File: src/rtl/filt_win_stats.sv
// rtl/filt_win_stats.sv - windowed min/max/mean statistics over N = 2**WIN_LOG2 filtered samples
module filt_win_stats #(
    parameter int DW       = 8,
    parameter int WIN_LOG2 = 3
) (
    input  logic          clk,
    input  logic          rst_n,
    input  logic          i_vld,
    input  logic [DW-1:0] i_data,
    input  logic          i_clr,
    input  logic          o_ready,
    output logic          o_vld,
    output logic [DW-1:0] o_min,
    output logic [DW-1:0] o_max,
    output logic [DW-1:0] o_mean,
    output logic          o_drop
);

    localparam int SW = DW + WIN_LOG2;

    typedef enum logic {EMPTY, FILL} state_t;

    state_t              state_q;
    logic [WIN_LOG2-1:0] cnt_q;
    logic [SW-1:0]       sum_q;
    logic [DW-1:0]       min_q, max_q;
    logic                o_vld_q, o_drop_q;
    logic [DW-1:0]       o_min_q, o_max_q, o_mean_q;

    logic [DW-1:0]       min_d, max_d;
    logic [SW-1:0]       sum_d, mean_full;
    logic                take, complete, handshake;

    // Window state as it would stand after absorbing the current sample.
    always_comb begin
        min_d = i_data;
        max_d = i_data;
        sum_d = SW'(i_data);
        if (state_q == FILL) begin
            min_d = (i_data < min_q) ? i_data : min_q;
            max_d = (i_data > max_q) ? i_data : max_q;
            sum_d = sum_q + SW'(i_data);
        end
        mean_full = sum_d >> WIN_LOG2;
        take      = i_vld && !i_clr;
        complete  = take && (state_q == FILL) && (cnt_q == {WIN_LOG2{1'b1}});
        handshake = o_vld_q && o_ready;
    end

    always_ff @(posedge clk) begin
        if (!rst_n) begin
            state_q  <= EMPTY;
            cnt_q    <= '0;
            sum_q    <= '0;
            min_q    <= '0;
            max_q    <= '0;
            o_vld_q  <= 1'b0;
            o_drop_q <= 1'b0;
            o_min_q  <= '0;
            o_max_q  <= '0;
            o_mean_q <= '0;
        end else begin
            o_drop_q <= 1'b0;

            if (i_clr || complete) begin
                state_q <= EMPTY;
                cnt_q   <= '0;
                sum_q   <= '0;
                min_q   <= '0;
                max_q   <= '0;
            end else if (take) begin
                state_q <= FILL;
                cnt_q   <= cnt_q + WIN_LOG2'(1);
                sum_q   <= sum_d;
                min_q   <= min_d;
                max_q   <= max_d;
            end

            // A fresh result may replace the held one only when it is free or consumed this edge.
            if (complete) begin
                if (!o_vld_q || o_ready) begin
                    o_vld_q  <= 1'b1;
                    o_min_q  <= min_d;
                    o_max_q  <= max_d;
                    o_mean_q <= mean_full[DW-1:0];
                end else begin
                    o_drop_q <= 1'b1;
                end
            end else if (handshake) begin
                o_vld_q <= 1'b0;
            end
        end
    end

    assign o_vld  = o_vld_q;
    assign o_drop = o_drop_q;
    assign o_min  = o_min_q;
    assign o_max  = o_max_q;
    assign o_mean = o_mean_q;

endmodule

File: config.mk
export PLATFORM = ihp-sg13g2
export DESIGN_NAME = filt_win_stats
export DESIGN_NICKNAME = d
export VERILOG_FILES = /design/src/rtl/filt_win_stats.sv
export SDC_FILE = /design/constraint.sdc
export NUM_CORES = 1
export LEC_CHECK = 0
export BUFFER_PORTS_ARGS = -buffer_cell sg13g2_buf_4
export CORE_MARGIN = 20
export CORE_UTILIZATION = 40
export DETAILED_ROUTE_END_ITERATION = 10
export GPL_TIMING_DRIVEN = 0
export PLACE_DENSITY_LB_ADDON = 0.1
export SLEW_MARGIN = 15
export SYNTH_ARGS = -nofsm -noshare
export SYNTH_HDL_FRONTEND = slang
export SYNTH_SLANG_ARGS = --single-unit
File: constraint.sdc
create_clock -name clk -period 1.75 [get_ports clk]
set_input_delay 0.35 -clock clk [delete_from_list [all_inputs] [get_ports clk]]
set_output_delay 0.35 -clock clk [all_outputs]
set_load 0.05 [all_outputs]
==> impl_summary.log <==
INFO  metric finalWirelength = 13200 um
INFO  metric yosysSeqAreaShare = 45.6%
INFO  metric timing.reg2reg.setup_slack = 0.16 ns
INFO  metric min_path_cells = 3
INFO  metric hold_violations = 0
INFO  metric worst-endpoint-required = 1.92 ns
INFO  metric floorplan.core_area = 0.0149 mm^2
INFO  metric timing_worst_slew_pin_value = 0.356 ns
INFO  metric timing.critical_path.to_type = flip-flop
INFO  metric finalWorstPathRequiredPeriod = 1.63 ns
INFO  metric ctsLongestPathBuffers = 2
INFO  metric violated_checks = max-fanout violations
INFO  metric numCtsBuffers = 17
INFO  metric height_of_the_chip = 164 um
INFO  metric worstSetupStartpointType = primary input
INFO  metric area.growth.synth_to_final = 26.4%
INFO  metric metal3RoutedLength = 6210 um
INFO  metric final_ws_setup = 0.117 ns
INFO  metric first_pass_grt_wire_length = 20800 um
INFO  metric post_synth_instance_area = 0.00612 mm^2
INFO  metric detail_route.drc_violations = 0
INFO  metric cp_data_arrival_time = 1.80 ns
INFO  metric timing.max_cap.violations = 0
INFO  metric route.metal4.wl = 438 um
INFO  metric power-per-cell-area = 406 mW/mm^2
INFO  metric via_count = 3195
INFO  metric cts.root.buffer_cell = sg13g2_buf_4
INFO  metric synth_cell_type_count = 31
INFO  metric routed.top_layer = Metal4
INFO  metric vias_in_the_first_global_route = 3253
INFO  metric clock-sinks = 57
INFO  metric drt-vias-per-instance = 5.84
INFO  metric insertedDiodeCount = 0
INFO  metric tritoncts_clock_tree = done
INFO  metric endpoint_of_the_worst_hold_timing_path = o_min[3]
INFO  metric worst-r2r-cell-count = 11
INFO  metric outcome = complete, but fails checks
INFO  metric drt_iter0_drc = 151
INFO  metric stdcell_area = 0.00774 mm^2
INFO  metric fmax = 612 MHz
INFO  metric clkTransAtPathRegs = 0.03 ns
INFO  metric syn-mean-instance-area = 15.3 um^2
INFO  metric dieArea = 0.0268 mm^2
INFO  metric total_number_of_nets_in_the_final_design = 555
INFO  metric irDropWorstVdd = 6460 uV
INFO  metric setup_viol = 0
INFO  metric number_of_instances_in_the_synthesized_netlist = 401
INFO  metric htreeDepth = 4
INFO  metric port_buffers = 35
INFO  metric layout-drive-gt1-share = 14.3%
INFO  metric grt_max_degree = 17
INFO  metric placedInstanceArea = 0.00721 mm^2
INFO  metric fillers = 895
INFO  metric yosysWarnings = 1
INFO  metric metal2Wirelength = 6530 um
INFO  metric slew_viol_final = 0
INFO  metric insertion_delay = 0.33 ns
INFO  metric postSynthRegisterBits = 57
INFO  metric grt.total_usage = 6.95%
INFO  metric ios = 39
INFO  metric starting_utilization_of_the_core_area = 41.0%
INFO  metric wire_per_inst = 24.1 um
INFO  metric post_place_setup_slack = -0.404 ns
INFO  metric tapCellCount = 0
INFO  metric r2r-end = max_q[0]
INFO  metric route.antenna.remaining_nets = 0
INFO  metric static-leakage-power = 483 nW
INFO  metric die_width = 164 um
INFO  metric cp_max_fo = 8
INFO  metric timing.slew.headroom = 85.8%
INFO  metric drt-pass1-iter-count = 4
INFO  metric rows = 32
INFO  metric number_of_antenna_violations_at_the_first_check_in_global_routing = 0
INFO  metric globalplace.congestion = 0.467
INFO  metric critical_path_start_end_classification = in2reg
INFO  metric post_route_skew = 0.00674 ns
INFO  metric dp_hpwl = 10400 um
INFO  metric setup_total_negative_slack = 0 ns
INFO  metric min-delay-path-class = in2reg
INFO  metric report.power.total = 3.15 mW
INFO  metric timing.rr.start = state_q
INFO  metric timing.hold.worst.start = i_data[3]
INFO  metric min_period_over_period = 93.3%
INFO  metric globalRouteOverflowTotal = 0
INFO  metric fanout_violations = 1
cell usage after synthesis:
cell	instances	area, um^2
sg13g2_or4_2	2	32.7
sg13g2_buf_4	5	72.6
sg13g2_nand2b_1	8	72.6
sg13g2_or3_1	1	12.7
sg13g2_nor2b_1	10	90.7
sg13g2_nand4_1	6	65.3
sg13g2_nand3_1	14	127
sg13g2_buf_2	2	18.1
sg13g2_and2_1	6	54.4
sg13g2_inv_2	2	14.5
sg13g2_and3_1	3	38.1
sg13g2_nand2_1	29	210
sg13g2_a21oi_1	44	399
sg13g2_inv_1	28	152
sg13g2_buf_1	20	145
sg13g2_mux2_1	15	272
sg13g2_or2_1	9	81.6
sg13g2_xnor2_1	10	145
sg13g2_a22oi_1	8	86.8
sg13g2_nor4_1	2	21.8
sg13g2_dfrbpq_1	57	2790
sg13g2_nor3_1	8	72.6
sg13g2_nor3_2	2	32.7
sg13g2_tiehi	1	7.26
sg13g2_xor2_1	5	72.6
sg13g2_a221oi_1	23	334
sg13g2_nand3b_1	1	12.7
sg13g2_nor2_2	1	10.9
sg13g2_o21ai_1	48	435
sg13g2_nor2_1	29	210
sg13g2_a21o_1	2	25.4
worst max-delay path: stages:
cell and delay (ns):
sg13g2_buf_4 0.06, sg13g2_buf_2 0.08, sg13g2_inv_2 0.04, sg13g2_buf_1 0.16
sg13g2_nand2_1 0.09, sg13g2_a221oi_1 0.16, sg13g2_o21ai_1 0.11, sg13g2_a21o_1 0.12
sg13g2_buf_4 0.08, sg13g2_buf_2 0.13, sg13g2_and2_1 0.10, sg13g2_buf_1 0.13
sg13g2_a221oi_1 0.19
flip-flops by register name, indices dropped and copies added, names as in the netlist:
name	cells
sum_q	11
max_q	8
min_q	8
o_max	8
o_mean	8
o_min	8
cnt_q	3
o_drop	1
o_vld	1
state_q	1
through the flow:
step / hold slack (ns) / utilization [%] / std cells
after floorplan: 0.279 / - / 457
final: 0.209 / 51.9 / 547
after CTS: 0.205 / 51.4 / 542
after global placement: 0.296 / 47.1 / 492
after global routing: 0.188 / 51.9 / 547
after detailed placement: 0.301 / 48.3 / 516
metal layers:
metal | vias to the layer above | track usage (%)
Metal1 | 1684 | -
Metal2 | 1444 | 16.9
Metal3 | 67 | 11.5
Metal5 | - | 0
Metal4 | 0 | 0
repair_timing:
item,in CTS,in global routing
hold endpoints to repair,0,0
gates resized for setup,3,8
setup buffers,2,5
pin swaps,2,2
hold buffers,0,0
endpoints found under the setup margin,31,40
cell usage in the layout, fill, tap and decap left out, drive strengths merged, types with 8 or more instances in the layout:
master	Yosys	layout
a221oi	23	23
o21ai	48	48
a22oi	8	8
buf	27	110
nand2b	8	8
or2	9	9
nor3	10	10
inv	30	37
nand2	29	29
a21oi	44	44
nor2b	10	10
tiehi	1	57
nor2	30	30
xnor2	10	10
nand3	14	14
mux2	15	15
dfrbpq	57	57
how the worst max path moves through the flow:
stage	slack, ns	start	end
floorplan	0.26	i_data[2]	sum_q[7]
global placement	-0.13	i_data[0]	o_mean[4]
detailed placement	-0.40	i_data[1]	max_q[0]
CTS	0.02	state_q	o_min[3]
global route	-0.003	state_q	o_min[5]
finish	0.12	i_data[2]	max_q[0]
logic make-up (layout without fill, tap and decap cells):
kind of cell / Yosys count / count (layout) / share of synthesized area [%]
other: 1 / 57 / 0.119
and+or+nand+nor: 131 / 131 / 18.7
AOI/OAI and AO/OA: 125 / 125 / 20.9
buffers and inverters: 57 / 147 / 6.58
xor gates and xnor gates: 15 / 15 / 3.56
muxes: 15 / 15 / 4.45
DFF: 57 / 57 / 45.6
layout make-up:
class	count	area [um^2]	area share, %
inverters	30	167	2.16
repair buffers	66	778	10.1
clock inverters	7	38.1	0.492
tie cells	57	414	5.35
flip-flops and latches	57	2790	36.1
clock buffers	17	392	5.06
multi-input cells	286	2920	37.7
plain buffers	27	236	3.05
power breakdown:
group / total (mW) / internal [mW] / switching (mW)
clock network: 1.10 / 0.699 / 0.396
logic: 0.239 / 0.0887 / 0.150
registers: 1.81 / 1.80 / 0.0163
No activity file was read; power rests on OpenSTA's default activity.
